==> src/rtl/moo_iv_rbk_if.sv <==
// Host readback stream of the IV chaining unit: request pulse, 32-bit
// valid/ready word stream with last marker, and a busy indication.
interface moo_iv_rbk_if;
  logic        rd_req;
  logic        rd_rdy;
  logic [31:0] rd_dat;
  logic        rd_vld;
  logic        rd_last;
  logic        rbk_busy;

  // host side
  modport master (output rd_req, rd_rdy, input rd_dat, rd_vld, rd_last, rbk_busy);
  // readback unit side
  modport slave  (input rd_req, rd_rdy, output rd_dat, rd_vld, rd_last, rbk_busy);
endinterface

==> src/rtl/moo_iv_rbk.sv <==
// IV readback / chaining unit.
// Follows the chained IV block by block (mode-dependent rule) and, on a host
// request, freezes a snapshot and streams it MSW first as 32-bit words.
// Optional feature macro MOO_RBK_CNT_EN: appends a fifth word carrying the
// completed-block count captured together with the IV snapshot.
module moo_iv_rbk #(
  parameter int CNT_W     = 16,
  parameter bit BYTE_SWAP = 1'b0
) (
  input  logic             clk,
  input  logic             rst_n,
  input  logic             clr_core,
  input  logic [3:0]       moo_op,
  input  logic [127:0]     iv,
  input  logic             iv_ld,
  input  logic [127:0]     blk_di,
  input  logic [127:0]     blk_do,
  input  logic             blk_vld,
  moo_iv_rbk_if.slave      rd,
  output logic [127:0]     next_iv,
  output logic [CNT_W-1:0] blk_cnt
);

`ifdef MOO_RBK_CNT_EN
  localparam logic [2:0] LAST_IDX = 3'd4;
`else
  localparam logic [2:0] LAST_IDX = 3'd3;
`endif

  typedef enum logic [1:0] {IDLE, LOAD, SEND} st_t;

  st_t              state, state_nxt;
  logic [127:0]     iv_nxt;
  logic [CNT_W-1:0] cnt_nxt;
  logic [127:0]     snap;
  logic [2:0]       idx;
  logic             hs;
  logic [31:0]      word, word_o;
  logic             vld_o, last_o, busy_o;
`ifdef MOO_RBK_CNT_EN
  logic [CNT_W-1:0] cnt_snap;
`endif

  // Next chain value; also the value a same-cycle rd_req snapshots.
  always_comb begin
    iv_nxt  = next_iv;
    cnt_nxt = blk_cnt;
    if (iv_ld) begin
      iv_nxt  = iv;
      cnt_nxt = '0;
    end else if (blk_vld) begin
      case (moo_op[2:0])
        3'b010, 3'b100: iv_nxt = moo_op[3] ? blk_di : blk_do;   // CBC / CFB
        3'b011:         iv_nxt = blk_di ^ blk_do;               // OFB keystream
        3'b101, 3'b111: iv_nxt = {next_iv[127:32], next_iv[31:0] + 32'd1};
        3'b110:         iv_nxt = {next_iv[127:16], next_iv[15:0] + 16'd1};
        default:        iv_nxt = next_iv;                       // CMAC / ECB
      endcase
      if (blk_cnt != '1) cnt_nxt = blk_cnt + CNT_W'(1);
    end
  end

  // Chain register and block counter; clr_core wins over everything.
  always_ff @(posedge clk or negedge rst_n) begin
    if (!rst_n) begin
      next_iv <= '0;
      blk_cnt <= '0;
    end else if (clr_core) begin
      next_iv <= '0;
      blk_cnt <= '0;
    end else begin
      next_iv <= iv_nxt;
      blk_cnt <= cnt_nxt;
    end
  end

  assign hs = (state == SEND) && rd.rd_rdy;

  // Readout FSM state register.
  always_ff @(posedge clk or negedge rst_n) begin
    if (!rst_n)        state <= IDLE;
    else if (clr_core) state <= IDLE;
    else               state <= state_nxt;
  end

  // Readout FSM next-state logic.
  always_comb begin
    state_nxt = state;
    case (state)
      IDLE:    if (rd.rd_req) state_nxt = LOAD;
      LOAD:    state_nxt = SEND;
      SEND:    if (hs && idx == LAST_IDX) state_nxt = IDLE;
      default: state_nxt = IDLE;
    endcase
  end

  // Snapshot capture at request acceptance and word index advance on handshake.
  always_ff @(posedge clk or negedge rst_n) begin
    if (!rst_n) begin
      snap <= '0;
      idx  <= '0;
`ifdef MOO_RBK_CNT_EN
      cnt_snap <= '0;
`endif
    end else if (clr_core) begin
      snap <= '0;
      idx  <= '0;
`ifdef MOO_RBK_CNT_EN
      cnt_snap <= '0;
`endif
    end else begin
      if (state == IDLE && rd.rd_req) begin
        snap <= iv_nxt;
`ifdef MOO_RBK_CNT_EN
        cnt_snap <= cnt_nxt;
`endif
      end
      if (state == LOAD) idx <= '0;
      else if (hs)       idx <= idx + 3'd1;
    end
  end

  // Readout outputs; clr_core drops valid immediately so an aborted
  // transfer can never complete a handshake or flag rd_last.
  always_comb begin
    word = '0;
    case (idx)
      3'd0:    word = snap[127:96];
      3'd1:    word = snap[95:64];
      3'd2:    word = snap[63:32];
      3'd3:    word = snap[31:0];
`ifdef MOO_RBK_CNT_EN
      3'd4: begin
        word = '0;
        word[CNT_W-1:0] = cnt_snap;
      end
`endif
      default: word = '0;
    endcase
    busy_o = (state != IDLE);
    vld_o  = (state == SEND) && !clr_core;
    last_o = vld_o && (idx == LAST_IDX);
    word_o = '0;
    if (vld_o)
      word_o = BYTE_SWAP ? {word[7:0], word[15:8], word[23:16], word[31:24]} : word;
  end

  assign rd.rd_dat   = word_o;
  assign rd.rd_vld   = vld_o;
  assign rd.rd_last  = last_o;
  assign rd.rbk_busy = busy_o;

endmodule
==> src/flat_wrapper.sv <==
// flat-port wrapper written by rule: the top's interface ports become plain ports
module moo_iv_rbk_flat 
#(
  parameter int CNT_W     = 16,
  parameter bit BYTE_SWAP = 1'b0
)
  (clk, rst_n, clr_core, moo_op, iv, iv_ld, blk_di, blk_do, blk_vld, next_iv, blk_cnt, rd_rd_req, rd_rd_rdy, rd_rd_dat, rd_rd_vld, rd_rd_last, rd_rbk_busy);
  moo_iv_rbk_if rd_i ();
  input  logic clk;
  input  logic rst_n;
  input  logic clr_core;
  input  logic [3:0] moo_op;
  input  logic [127:0] iv;
  input  logic iv_ld;
  input  logic [127:0] blk_di;
  input  logic [127:0] blk_do;
  input  logic blk_vld;
  output logic [127:0] next_iv;
  output logic [CNT_W-1:0] blk_cnt;
  input wire logic [$bits(rd_i.rd_req)-1:0] rd_rd_req;
  input wire logic [$bits(rd_i.rd_rdy)-1:0] rd_rd_rdy;
  output wire logic [$bits(rd_i.rd_dat)-1:0] rd_rd_dat;
  output wire logic [$bits(rd_i.rd_vld)-1:0] rd_rd_vld;
  output wire logic [$bits(rd_i.rd_last)-1:0] rd_rd_last;
  output wire logic [$bits(rd_i.rbk_busy)-1:0] rd_rbk_busy;
  assign rd_i.rd_req = rd_rd_req;
  assign rd_i.rd_rdy = rd_rd_rdy;
  assign rd_rd_dat = rd_i.rd_dat;
  assign rd_rd_vld = rd_i.rd_vld;
  assign rd_rd_last = rd_i.rd_last;
  assign rd_rbk_busy = rd_i.rbk_busy;
  moo_iv_rbk #(.CNT_W(CNT_W), .BYTE_SWAP(BYTE_SWAP)) u_core (.clk(clk), .rst_n(rst_n), .clr_core(clr_core), .moo_op(moo_op), .iv(iv), .iv_ld(iv_ld), .blk_di(blk_di), .blk_do(blk_do), .blk_vld(blk_vld), .rd(rd_i), .next_iv(next_iv), .blk_cnt(blk_cnt));
endmodule
==> config.mk <==
export PLATFORM = ihp-sg13g2
export DESIGN_NAME = moo_iv_rbk_flat
export DESIGN_NICKNAME = d
export VERILOG_FILES = /design/src/rtl/moo_iv_rbk_if.sv /design/src/rtl/moo_iv_rbk.sv /design/src/flat_wrapper.sv
export SDC_FILE = /design/constraint.sdc
export NUM_CORES = 1
export LEC_CHECK = 0
export BUFFER_PORTS_ARGS = -buffer_cell sg13g2_buf_2
export CAP_MARGIN = 20
export CORE_UTILIZATION = 40
export CTS_CLUSTER_SIZE = 8
export DETAILED_ROUTE_END_ITERATION = 8
export PLACE_DENSITY = 0.59
export SYNTH_ARGS = -nofsm -noshare
export SYNTH_HDL_FRONTEND = slang
export SYNTH_SLANG_ARGS = --single-unit
==> constraint.sdc <==
create_clock -name clk -period 1.65 [get_ports clk]
set_input_delay 0.165 -clock clk [delete_from_list [all_inputs] [get_ports clk]]
set_output_delay 0.165 -clock clk [all_outputs]
set_load 0.01 [all_outputs]
=== Word-level counts from Yosys, hierarchy flattened ===
Index checks and enable logic that the tools add are counted.

* Bits in registers: 277
* Input port bits: 395
* Output and inout port bits: 179
* Logic and storage cells: 61

* Add/subtract/negate cells: 4
* Equal/unequal tests: 14
* Muxes and demuxes: 20
* Bitwise logic cells: 1
* Reduce and logical (&&, ||, !) cells: 17

{| class="wikitable"
|+ Operator list
! operator !! count
|-
| 2-to-1 mux 128 bit || 6
|-
| one-hot mux 128 bit (4 select lines) || 1
|-
| one-hot mux 32 bit (4 select lines) || 1
|-
| XOR 128 bit || 1
|-
| 2-to-1 mux 16 bit || 4
|-
| adder 16 x 1 -> 16 bit, second input constant || 2
|-
| adder 32 x 1 -> 32 bit, second input constant || 1
|-
| 2-to-1 mux 32 bit || 1
|-
| inequality test 16 bit, second input constant || 1
|-
| == test 3 x 2 -> 1 bit, second input constant || 4
|-
| == test 3 bit, second input constant || 4
|-
| 2-to-1 mux 3 bit || 3
|-
| nonzero test 3 bit || 3
|-
| 2-to-1 mux 2 bit || 3
|-
| inequality test 3 bit, second input constant || 2
|-
| one-hot mux 2 bit (3 select lines) || 1
|-
| logical AND 1 bit || 5
|-
| AND reduction 2 bit || 2
|-
| nonzero test 2 bit || 2
|-
| OR reduction 2 bit || 2
|-
| adder 3 x 1 -> 3 bit, second input constant || 1
|-
| == test 3 x 1 -> 1 bit, second input constant || 1
|-
| zero test 3 bit || 1
|-
| == test 2 x 1 -> 1 bit, second input constant || 1
|-
| other kinds (3) || 3
|}

=== Depth between registers and ports, before layout ===
Gate-level depths: netlist of the first run.

* Word-level depth: 7
* Gate-level depth with buffers: 11
* Depth with buffers taken out: 6

=== Least setup slack after synthesis of the first run ===
Ideal clock, no wire load.

* Kind: register to register
* Start: register u_core.next_iv[2]
* End: register u_core.snap[31]
* Setup time: 0.125 ns
* Arrival: 1.284 ns
* Required time: 1.525 ns
* Slack: 0.241 ns
* Cell stages (with the launch flop): 10
* Path buffers: 3
* Clock period less this slack: 1.409 ns
* Path through: dfrbpq_1 > buf_8 > nand4_1 > buf_4 > nor4_2 > buf_8 > nand4_1 > mux2_2 > o21ai_1 > a21oi_2

* Longest elaborated chain between the ends: 6

{| class="wikitable"
|+ Ends and longest elaborated chain
! element !! RTL line !! RTL
|-
| start: declaration || moo_iv_rbk.sv:20 || <nowiki>output logic [127:0] next_iv,</nowiki>
|-
| start signal: assignment || moo_iv_rbk.sv:72 || <nowiki>next_iv <= iv_nxt;</nowiki>
|-
| adder 32 x 1 -> 32 bit || moo_iv_rbk.sv:55 || <nowiki>3'b101, 3'b111: iv_nxt = {next_iv[127:32], next_iv[31:0] + 32'd1};</nowiki>
|-
| one-hot mux 128 bit (4 select lines) || moo_iv_rbk.sv:52 || <nowiki>case (moo_op[2:0])</nowiki>
|-
| 2-to-1 mux 128 bit || moo_iv_rbk.sv:51 || <nowiki>end else if (blk_vld) begin</nowiki>
|-
| 2-to-1 mux 128 bit || moo_iv_rbk.sv:48 || <nowiki>if (iv_ld) begin</nowiki>
|-
| 2-to-1 mux 128 bit || moo_iv_rbk.sv:112 || <nowiki>if (state == IDLE && rd.rd_req) begin</nowiki>
|-
| 2-to-1 mux 128 bit || moo_iv_rbk.sv:105 || <nowiki>end else if (clr_core) begin</nowiki>
|-
| end signal: assignment || moo_iv_rbk.sv:113 || <nowiki>snap <= iv_nxt;</nowiki>
|-
| end: declaration || moo_iv_rbk.sv:35 || <nowiki>logic [127:0] snap;</nowiki>
|}

No other way between the ends. The select of a mux whose other input is x is not followed.
A chain may end at the register's enable or synchronous reset.

=== Worst setup path after layout of the first run ===
* Start: register u_core.idx[2]
* End: output rd_rd_dat[4]

* Longest elaborated chain between the ends: 3
* Elaborated cells between the ends (all ways): 6
* Those cells by class: eq/ne: 3; mux: 2; reduce/logical: 1

{| class="wikitable"
|+ Ends and longest elaborated chain
! element !! RTL line !! RTL
|-
| start: declaration || moo_iv_rbk.sv:36 || <nowiki>logic [2:0] idx;</nowiki>
|-
| start signal: assignment || moo_iv_rbk.sv:119 || <nowiki>else if (hs) idx <= idx + 3'd1;</nowiki>
|-
| == test 3 x 2 -> 1 bit (tied with other cells) || moo_iv_rbk.sv:127 || <nowiki>case (idx)</nowiki>
|-
| one-hot mux 32 bit (4 select lines) (*) || moo_iv_rbk.sv:127 ||
|-
| 2-to-1 mux 32 bit (*) || moo_iv_rbk.sv:144 || <nowiki>if (vld_o)</nowiki>
|-
| end: declaration || flat_wrapper.sv:22 || <nowiki>output wire logic [$bits(rd_i.rd_dat)-1:0] rd_rd_dat;</nowiki>
|}

Mark *: on every way between the ends. The rest lies on a longest branch, timed or not.

==> reports/qor.yml, run 1 <==
setup_path:
  critical-path-max-stage-delay_ps: 240
  cp.arrival_ps: 1410
  crit_path_end_kind: "output pin"
  cp-start-kind: "flop"
  path_cells: "nor3_2 -> buf_8 -> buf_2 -> a22oi_1 -> a21oi_2 -> buf_2"
  crit_top_cell: "buf_2"
  critPathKind: "reg2out"
  cp.required_ps: 1480
  critPathMaxFanout: 8
  slowest_stage: "dfrbpq_1"
cells_and_area:
  layout_commonest_cell: "buf_2"
  post_route_cells_drive_above_1_share_pct: 24.8
  final_nets: 3566
  multi_input_area_um2: 18200
  seqCellArea_um2: 13600
  antennaDiodeCount: 0
  stdcell_area_um2: 44400
  instances_no_fill: 3175
  layout_common_cells: "647 x buf_2, 324 x buf_1, 275 x dfrbpq_1, 256 x o21ai_1, 169 x a21oi_1"
  fillers: 5031
  synthToLayoutAreaGrowth_pct: 27.7
sta:
  post-route-min-period_ps: 1570
  drv_fanout: 0
  tns_ps: 0
  worstMarginPinSlew_ps: 356
  setup_violations: 0
  slew-limit-headroom_pct: 85.8
  max_freq_mhz: 635
  drv_slew: 0
  rsz0062_at_grt: "false"
  finalClockSkew_ps: 7.21
  finalHoldViolCount: 0
  final.period_utilization_pct: 95.4
floorplanning:
  die_y_um: 330
  die_x_um: 330
  dieArea_um2: 109000
  initial_utilization_pct: 40.6
  coreArea_um2: 85600
  floorplan.rows: 77
  well_tap_count: 0
  num_io_pins: 574
route:
  vias: 19900
  wirelength_metal2_mm: 55.9
  drc: 0
  ant_nets: 0
  viasPerCell: 6.28
  wl_metal4_mm: 3.68
  drt_iter0_drc: 1388
  wl_mm: 112
  topRoutingLayerUsed: "Metal5"
  dr_wl_metal3_mm: 52.2
  firstDrtPassIters: 5
  wl_per_cell_um: 35.2
power_and_ir_drop:
  leakage_nw: 2840
  peakVddDrop_uv: 10500
  p_per_area_nw_per_um2: 435
  total_power_mw: 19.3
yosys:
  ys_seq_area_share_pct: 39.0
  synth_fp_nets: 2738
  ys_top_cells_by_area: "dfrbpq_1 39%, mux2_1 7.1%, o21ai_1 6.7%, xnor2_1 4.9%, a21oi_1 4.6%"
  synth_top_cell_by_area: "dfrbpq_1"
  synth_warnings: 1
  syn_area_um2: 34800
  synth.distinct_cells: 35
  synth_area_per_cell_um2: 14.8
  synth_top_area_share_pct: 39.0
  synthCells: 2343
  synth-seq-cells: 277
  ys.flop_type: "dfrbpq_1"
global_route:
  grt_pass1_wl_mm: 160
  antenna_found_initial: 0
  grt_max_degree: 9
  gr-total-overflow: 0
  grt_pass1_vias: 20700
  track_usage_pct: 13.0
clock_tree:
  htreeDepth: 3
  ctsRootBufferMaster: "buf_16"
  clock_latency_ps: 270
  cts_made_buffers: 44
  path_clk_slew_ps: 30
  cts_tree: "done"
  cts.sinks: 277
  clockBufferDepth: 3
worst_hold_path:
  hp-class: "in2reg"
placement:
  place.gp.congestion: 0.609
  place_hpwl_mm: 94.9
  dpl_cell_area_um2: 42000
  io_buffers: 573
  placed_cells: 3116
outcome:
  status: "complete, no violations"
job:
  cap_violations: 0
==> where the power goes <==
| group | internal [mW] | switching, mW |
|---|---|---|
| Combinational | 1.33 | 1.55 |
| Sequential | 9.68 | 0.275 |
| Clock | 4.36 | 2.14 |
==> critical path: cells and delay by family, from the launching register on <==
family	cells	cell delay [ps]
buf+inv	3	360
compound gates	2	360
flops	1	240
simple gates	1	170
==> synthesized netlist by cell type (111+ instances only) <==
library cell  count
dfrbpq_1        277
o21ai_1         256
a21oi_1         177
nand2_1         151
nor2_1          151
buf_1           148
inv_1           138
mux2_1          137
xnor2_1         117
a22oi_1         112
nand2b_1        111
==> cell type report <==
type                       count  area share [%]
multi-input combinational   1672            41.0
sequential                   277            30.6
timing repair buffer        1038            21.7
clock buffer                  50            5.06
inverter                     138            1.70
==> layer usage <==
layer / GRT usage, % / vias to the layer above
Metal1: - / 10100
Metal2: 30.5 / 9320
Metal3: 21.9 / 560
Metal4: 0.316 / 6
Metal5: 0 / -
==> state kept, by name, summed over array words and instances (netlist names) <==
| name | flops |
|---|---|
| u_core.blk_cnt | 16 |
| u_core.idx | 3 |
| u_core.next_iv | 128 |
| u_core.snap | 128 |
| u_core.state | 2 |
==> metrics by stage <==
step | util, % | hold slack [ps] | setup slack, ps
after floorplan | - | 262 | 241
final | 51.8 | 106 | 76.1
after CTS | 51.7 | 65.8 | 2.64
after detailed placement | 49.0 | 283 | -137
after global routing | 51.8 | 72.7 | 6.97
after global placement | 49.0 | 284 | -138
==> kinds of logic after synthesis <==
group | after synthesis | synth area share (%)
mux | 138 | 7.21
buf+inv | 394 | 8.88
compound gates | 666 | 19.8
xor+xnor | 150 | 6.26
flops | 277 | 39.0
simple gates | 718 | 18.9
==> final timing paths <==
check | cells past startpoint | endpoint | slack (ps) | startpoint
max in group asynchronous | 4 | u_core.next_iv[70] | 860 | rst_n
worst max-delay path | 6 | rd_rd_dat[4] | 80 | u_core.idx[2]
worst min register to register | 2 | u_core.snap[19] | 290 | u_core.snap[19]
worst min-delay path | 3 | u_core.next_iv[97] | 110 | iv[97]
worst max register to register | 7 | u_core.next_iv[16] | 90 | u_core.next_iv[6]
min in group asynchronous | 1 | u_core.next_iv[5] | 210 | rst_n
==> timing repair <==
action / 4_1_cts / 5_1_grt
endpoints found under the setup margin: 29 / 32
resized for setup: 10 / 16
pin swaps: 4 / 14
setup buffers: 4 / 5
hold buffers: 0 / 0
cloned: 0 / 0
(Power assumes the default switching activity.)
==> run 2, diff against run 1 <==
==> constraint.sdc (replaced) <==
create_clock -name clk -period 1.9 [get_ports clk]
set_input_delay 0.19 -clock clk [delete_from_list [all_inputs] [get_ports clk]]
set_output_delay 0.19 -clock clk [all_outputs]
set_load 0.01 [all_outputs]
==> reports/qor.yml, run 2 (synthesis results as in run 1) <==
outcome:
  status: "complete, no violations"  # unchanged
route:
  wl_mm: 111  # was 112 mm
  drt_iter0_drc: 1412  # was 1,388
  topRoutingLayerUsed: "Metal5"  # unchanged
  wirelength_metal2_mm: 54.9  # was 55.9 mm
  wl_per_cell_um: 35.6  # was 35.2 um
  firstDrtPassIters: 5  # unchanged
  drc: 0  # unchanged
  vias: 19700  # was 19,900
  wl_metal4_mm: 4.22  # was 3.68 mm
  ant_nets: 0  # unchanged
  viasPerCell: 6.33  # was 6.28
  dr_wl_metal3_mm: 51.6  # was 52.2 mm
placement:
  place.gp.congestion: 0.616  # was 0.609
  io_buffers: 573  # unchanged
  place_hpwl_mm: 95.2  # was 94.9 mm
  place_ws_ps: 50.7  # was -137 ps
power_and_ir_drop:
  switchingPower_mw: 3.38  # was 3.96 mW
  p_per_area_nw_per_um2: 384  # was 435 nW/um2
  power_frac_seq_pct: 52.1  # was 51.5%
  clockPowerShare_pct: 33.6  # about the same
  p_comb_share_pct: 14.3  # was 14.9%
  sw_frac_of_total_pct: 20.3  # was 20.5%
  peakVddDrop_uv: 10400  # was 10,500 uV
  total_power_mw: 16.6  # was 19.3 mW
  p_int_mw: 13.3  # was 15.4 mW
  leakage_nw: 2880  # was 2840 nW
cells_and_area:
  top_regs: "u_core.next_iv x128, u_core.snap x128, u_core.blk_cnt x16"  # unchanged
  post_route_cells_drive_above_1_share_pct: 22.7  # was 24.8%
  final_nets: 3504  # was 3,566
  antennaDiodeCount: 0  # unchanged
  synthToLayoutAreaGrowth_pct: 24.6  # was 27.7%
  layout_commonest_cell: "buf_2"  # unchanged
  layout_common_cells: "617 x buf_2, 329 x buf_1, 277 x dfrbpq_1, 256 x o21ai_1, 177 x a21oi_1"  # was 647 x buf_2, 324 x buf_1, 275 x dfrbpq_1, 256 x o21ai_1, 169 x a21oi_1
clock_tree:
  path_clk_slew_ps: 20  # was 30 ps
  post_cts.repair.setup_buffers: 0  # was 4
  ctsRootBufferMaster: "buf_16"  # unchanged
  clock_latency_ps: 270  # about the same
  cts.sinks: 277  # unchanged
  cts_made_buffers: 44  # unchanged
  htreeDepth: 3  # unchanged
  clockBufferDepth: 3  # unchanged
  cts_tree: "done"  # unchanged
worst_hold_path:
  hp-class: "in2reg"  # unchanged
floorplanning:
  floorplan.rows: 77  # unchanged
  die_x_um: 330  # unchanged
  initial_utilization_pct: 40.6  # unchanged
  num_io_pins: 574  # unchanged
  die_y_um: 330  # unchanged
  dieArea_um2: 109000  # unchanged
  coreArea_um2: 85600  # unchanged
  well_tap_count: 0  # unchanged
setup_path:
  critPathKind: "reg2out"  # unchanged
  crit_top_cell: "buf_1"  # was buf_2
  path_cells: "nor3_1 -> buf_1 -> buf_1 -> buf_1 -> a22oi_1 -> a21oi_1 -> buf_2"  # was nor3_2 -> buf_8 -> buf_2 -> a22oi_1 -> a21oi_2 -> buf_2
  critical-path-max-stage-delay_ps: 240  # about the same
  cp.required_ps: 1710  # was 1480 ps
  critPathMaxFanout: 8  # unchanged
  slowest_stage: "dfrbpq_1"  # unchanged
  cp.arrival_ps: 1610  # was 1410 ps
  cp-start-kind: "flop"  # unchanged
  crit_path_end_kind: "output pin"  # unchanged
sta:
  max_freq_mhz: 554
  finalClockSkew_ps: 4.25  # was 7.21 ps
  fin_hold_ws_ps: 137  # was 106 ps
  tns_ps: 0  # unchanged
  slew-limit-headroom_pct: 85.4  # was 85.8%
  post-route-min-period_ps: 1800
  drv_slew: 0  # unchanged
  drv_fanout: 0  # unchanged
  finalHoldViolCount: 0  # unchanged
  worstMarginPinSlew_ps: 367  # was 356 ps
  final.period_utilization_pct: 94.9
  fin_ws_ps: 96.5  # was 76.1 ps
  setup_violations: 0  # unchanged
global_route:
  grt_pass1_wl_mm: 158  # was 160 mm
  track_usage_pct: 12.8  # was 13.0%
  grt_max_degree: 9  # unchanged
  gr-total-overflow: 0  # unchanged
  antenna_found_initial: 0  # unchanged
  grt_pass1_vias: 20400  # was 20,700
job:
  cap_violations: 0  # unchanged
## run 2: cell type report
class                   instances  area [um2]
flip-flops and latches        277       13600
multi-input cells            1672       18100
inverters                     138         751
fillers                      5096       42300
repair buffers                976        8640
clock buffers                  50        2250
## run 2: per-layer routing
layer	track usage (%)	vias to the layer above
Metal1	-	9945
Metal2	30.2	9179
Metal3	21.5	591
Metal4	0.156	4
Metal5	0	-
## run 2: path summary, 6_finish.rpt
check | from | endpoint | slack (ps) | cells after the start
setup / recovery | u_core.idx[2] | rd_rd_dat[13] | 100 | 7
hold / removal | iv[12] | u_core.next_iv[12] | 140 | 3
setup reg to reg | u_core.next_iv[0] | u_core.snap[15] | 220 | 8
hold reg to reg | u_core.snap[19] | u_core.snap[19] | 290 | 2
max in group asynchronous | rst_n | u_core.snap[44] | 1040 | 4
min in group asynchronous | rst_n | u_core.snap[11] | 350 | 3
## run 2: power by group through the flow
stage	combinational, mW	clock, mW	sequential [mW]
after floorplan	1.26	0	8.61
after global placement	2.33	0	8.72
after detailed placement	2.37	0	8.72
after CTS	2.38	5.60	8.67
after global routing	2.61	5.82	8.70
final	2.38	5.60	8.67
## run 2: through the flow
| step | instance area, um2 | utilization (%) | cells |
|---|---|---|---|
| after CTS | 43300 | 50.6 | 3113 |
| after global routing | 43300 | 50.6 | 3113 |
| after global placement | 41100 | 47.9 | 3061 |
| final | 43300 | 50.6 | 3113 |
| after detailed placement | 41100 | 48.0 | 3063 |
| after floorplan | 34800 | - | 2343 |
## run 2: repair_timing
item	in CTS	in global routing
gates resized for setup	0	3
setup endpoints to repair	0	18
hold buffers	0	0
## run 2: critical path, delay by kind of cell, from the launching register on
family | cells | cell delay, ps
buffers and inverters | 4 | 680
AOI/OAI and AO/OA | 2 | 300
DFF | 1 | 240
and+or+nand+nor | 1 | 130
==> run 3, diff against run 2 <==
==> constraint.sdc (replaced) <==
create_clock -name clk -period 1.7 [get_ports clk]
set_input_delay 0.17 -clock clk [delete_from_list [all_inputs] [get_ports clk]]
set_output_delay 0.17 -clock clk [all_outputs]
set_load 0.01 [all_outputs]
==> reports/qor.yml, run 3 (synthesis results as in run 1) <==
power_and_ir_drop:
  sw_frac_of_total_pct: 20.4  # was 20.3%
  clockPowerShare_pct: 33.6  # about the same
  switchingPower_mw: 3.81  # was 3.38 mW
  total_power_mw: 18.7  # was 16.6 mW
  power_frac_seq_pct: 51.8  # was 52.1%
  p_comb_share_pct: 14.6  # was 14.3%
  p_per_area_nw_per_um2: 425  # was 384 nW/um2
  p_int_mw: 14.9  # was 13.3 mW
  leakage_nw: 2850  # was 2880 nW
  peakVddDrop_uv: 9290  # was 10,400 uV
route:
  vias: 20000  # was 19,700
  viasPerCell: 6.36  # was 6.33
  firstDrtPassIters: 5  # unchanged
  wl_mm: 112  # was 111 mm
  drt_iter0_drc: 1197  # was 1,412
  drc: 0  # unchanged
  wl_per_cell_um: 35.6  # about the same
  ant_nets: 0  # unchanged
sta:
  post-route-min-period_ps: 1590
  slew-limit-headroom_pct: 85.3  # was 85.4%
  finalClockSkew_ps: 8.04  # was 4.25 ps
  setup_violations: 0  # unchanged
  rsz0062_at_grt: "true"
  final.period_utilization_pct: 93.3
  drv_slew: 0  # unchanged
  worstMarginPinSlew_ps: 369  # was 367 ps
  drv_fanout: 0  # unchanged
  fin_ws_ps: 114  # was 96.5 ps
  finalHoldViolCount: 0  # unchanged
  max_freq_mhz: 631
setup_path:
  crit_path_end_kind: "output pin"  # unchanged
  cp_num_buf_inv: 5  # was 4
  critPathMaxFanout: 8  # unchanged
  path_cells: "inv_1 -> nor3_2 -> buf_2 -> buf_2 -> buf_2 -> a22oi_1 -> a21oi_1 -> buf_2"  # was nor3_1 -> buf_1 -> buf_1 -> buf_1 -> a22oi_1 -> a21oi_1 -> buf_2
  slowest_stage: "dfrbpq_2"  # was dfrbpq_1
  cp-start-kind: "flop"  # unchanged
  crit_top_cell: "buf_2"  # was buf_1
  critical-path-max-stage-delay_ps: 220  # was 240 ps
  startpoint: "u_core.idx[0]"  # was u_core.idx[2]
  cp.required_ps: 1530  # was 1710 ps
  cpLargestDelayFamily: "buffers and inverters"  # unchanged
  critPathKind: "reg2out"  # unchanged
  cp.arrival_ps: 1420  # was 1610 ps
  r2r_start: "u_core.next_iv[2]"  # was u_core.next_iv[0]
clock_tree:
  cts_tree: "done"  # unchanged
  clock_latency_ps: 270  # about the same
  htreeDepth: 3  # unchanged
  cts.sinks: 277  # unchanged
  clockBufferDepth: 3  # unchanged
  cts_made_buffers: 44  # unchanged
  path_clk_slew_ps: 20  # about the same
  ctsRootBufferMaster: "buf_16"  # unchanged
global_route:
  gr-total-overflow: 0  # unchanged
  track_usage_pct: 13.0  # was 12.8%
  antenna_found_initial: 0  # unchanged
  grt_pass1_vias: 20400  # about the same
  grt_max_degree: 9  # unchanged
  grt_pass1_wl_mm: 160  # was 158 mm
cells_and_area:
  stdcell_area_um2: 43900  # was 43,300 um2
  antennaDiodeCount: 0  # unchanged
  layout_common_cells: "633 x buf_2, 318 x buf_1, 275 x dfrbpq_1, 256 x o21ai_1, 171 x a21oi_1"  # was 617 x buf_2, 329 x buf_1, 277 x dfrbpq_1, 256 x o21ai_1, 177 x a21oi_1
  final_nets: 3534  # was 3,504
  top_regs: "u_core.next_iv x128, u_core.snap x128, u_core.blk_cnt x16"  # unchanged
  layout_commonest_cell: "buf_2"  # unchanged
  instances_no_fill: 3143  # was 3,113
  synthToLayoutAreaGrowth_pct: 26.3  # was 24.6%
  post_route_cells_drive_above_1_share_pct: 24.1  # was 22.7%
worst_hold_path:
  hp-class: "in2reg"  # unchanged
  min_from: "iv[52]"  # was iv[12]
floorplanning:
  die_y_um: 330  # unchanged
  dieArea_um2: 109000  # unchanged
  well_tap_count: 0  # unchanged
  num_io_pins: 574  # unchanged
  die_x_um: 330  # unchanged
  initial_utilization_pct: 40.6  # unchanged
  coreArea_um2: 85600  # unchanged
  floorplan.rows: 77  # unchanged
placement:
  io_buffers: 573  # unchanged
  place.gp.congestion: 0.616  # about the same
  placed_cells: 3089  # was 3,063
  dpl_cell_area_um2: 41500  # was 41,100 um2
  place_hpwl_mm: 95.4  # was 95.2 mm
  place_ws_ps: 48.2  # was 50.7 ps
outcome:
  status: "complete, no violations"  # unchanged
job:
  cap_violations: 0  # unchanged
[run 3: cell types whose count changed in the layout (fill, tap and decap cells not counted), moves of 6 or more]
cell,previous run,this run
buf_2,617,633
buf_4,6,22
a21oi_2,1,7
a21oi_1,177,171
buf_8,25,32
buf_1,329,318
[run 3: layer usage]
metal	vias to the layer above	GRT usage, %	wire length [um]
Metal1	10000	-	-
Metal2	9416	30.9	56500
Metal3	540	21.6	51800
Metal4	10	0.144	3430
Metal5	-	0	112
[run 3: final cells by class]
type | instances | area, um2
fillers | 5098 | 41700
repair buffers | 1006 | 9190
flip-flops and latches | 277 | 13600
clock buffers | 50 | 2250
multi-input cells | 1672 | 18200
inverters | 138 | 753
[run 3: what timing repair did]
item / CTS / global route
setup buffers: 0 / 4
pin swaps: 2 / 6
setup endpoints to repair: 18 / 32
hold buffers: 0 / 0
gates resized for setup: 7 / 17
[run 3: worst min-delay path, delay by kind of cell]
family                 cells  cell delay (ps)
buffers and inverters      2               90
AO/OA/AOI/OAI              1               80
[run 3: final timing paths]
| kind | endpoint | slack, ps | cells past startpoint |
|---|---|---|---|
| max | rd_rd_dat[26] | 110 | 8 |
| min | u_core.next_iv[52] | 110 | 3 |
| max reg2reg | u_core.snap[23] | 150 | 8 |
| min reg2reg | u_core.snap[19] | 300 | 2 |
| max in group asynchronous | u_core.next_iv[52] | 880 | 4 |
| min in group asynchronous | u_core.snap[83] | 370 | 3 |
[run 3: power groups by stage]
stage | combinational (mW) | sequential (mW) | clock (mW)
after floorplan | 1.41 | 9.63 | 0
after global placement | 2.66 | 9.74 | 0
after detailed placement | 2.70 | 9.73 | 0
after CTS | 2.71 | 9.67 | 6.29
after global routing | 2.99 | 9.71 | 6.52
final | 2.73 | 9.67 | 6.28
[run 3: through the flow]
| step | setup TNS, ps | utilization (%) | hold WS [ps] |
|---|---|---|---|
| detailed placement | 0 | 48.5 | 292 |
| global route | -15.3 | 51.3 | 53.1 |
| global placement | 0 | 48.5 | 288 |
| floorplan | 0 | - | 263 |
| finish | 0 | 51.3 | 105 |
| CTS | -151 | 51.2 | 61.7 |
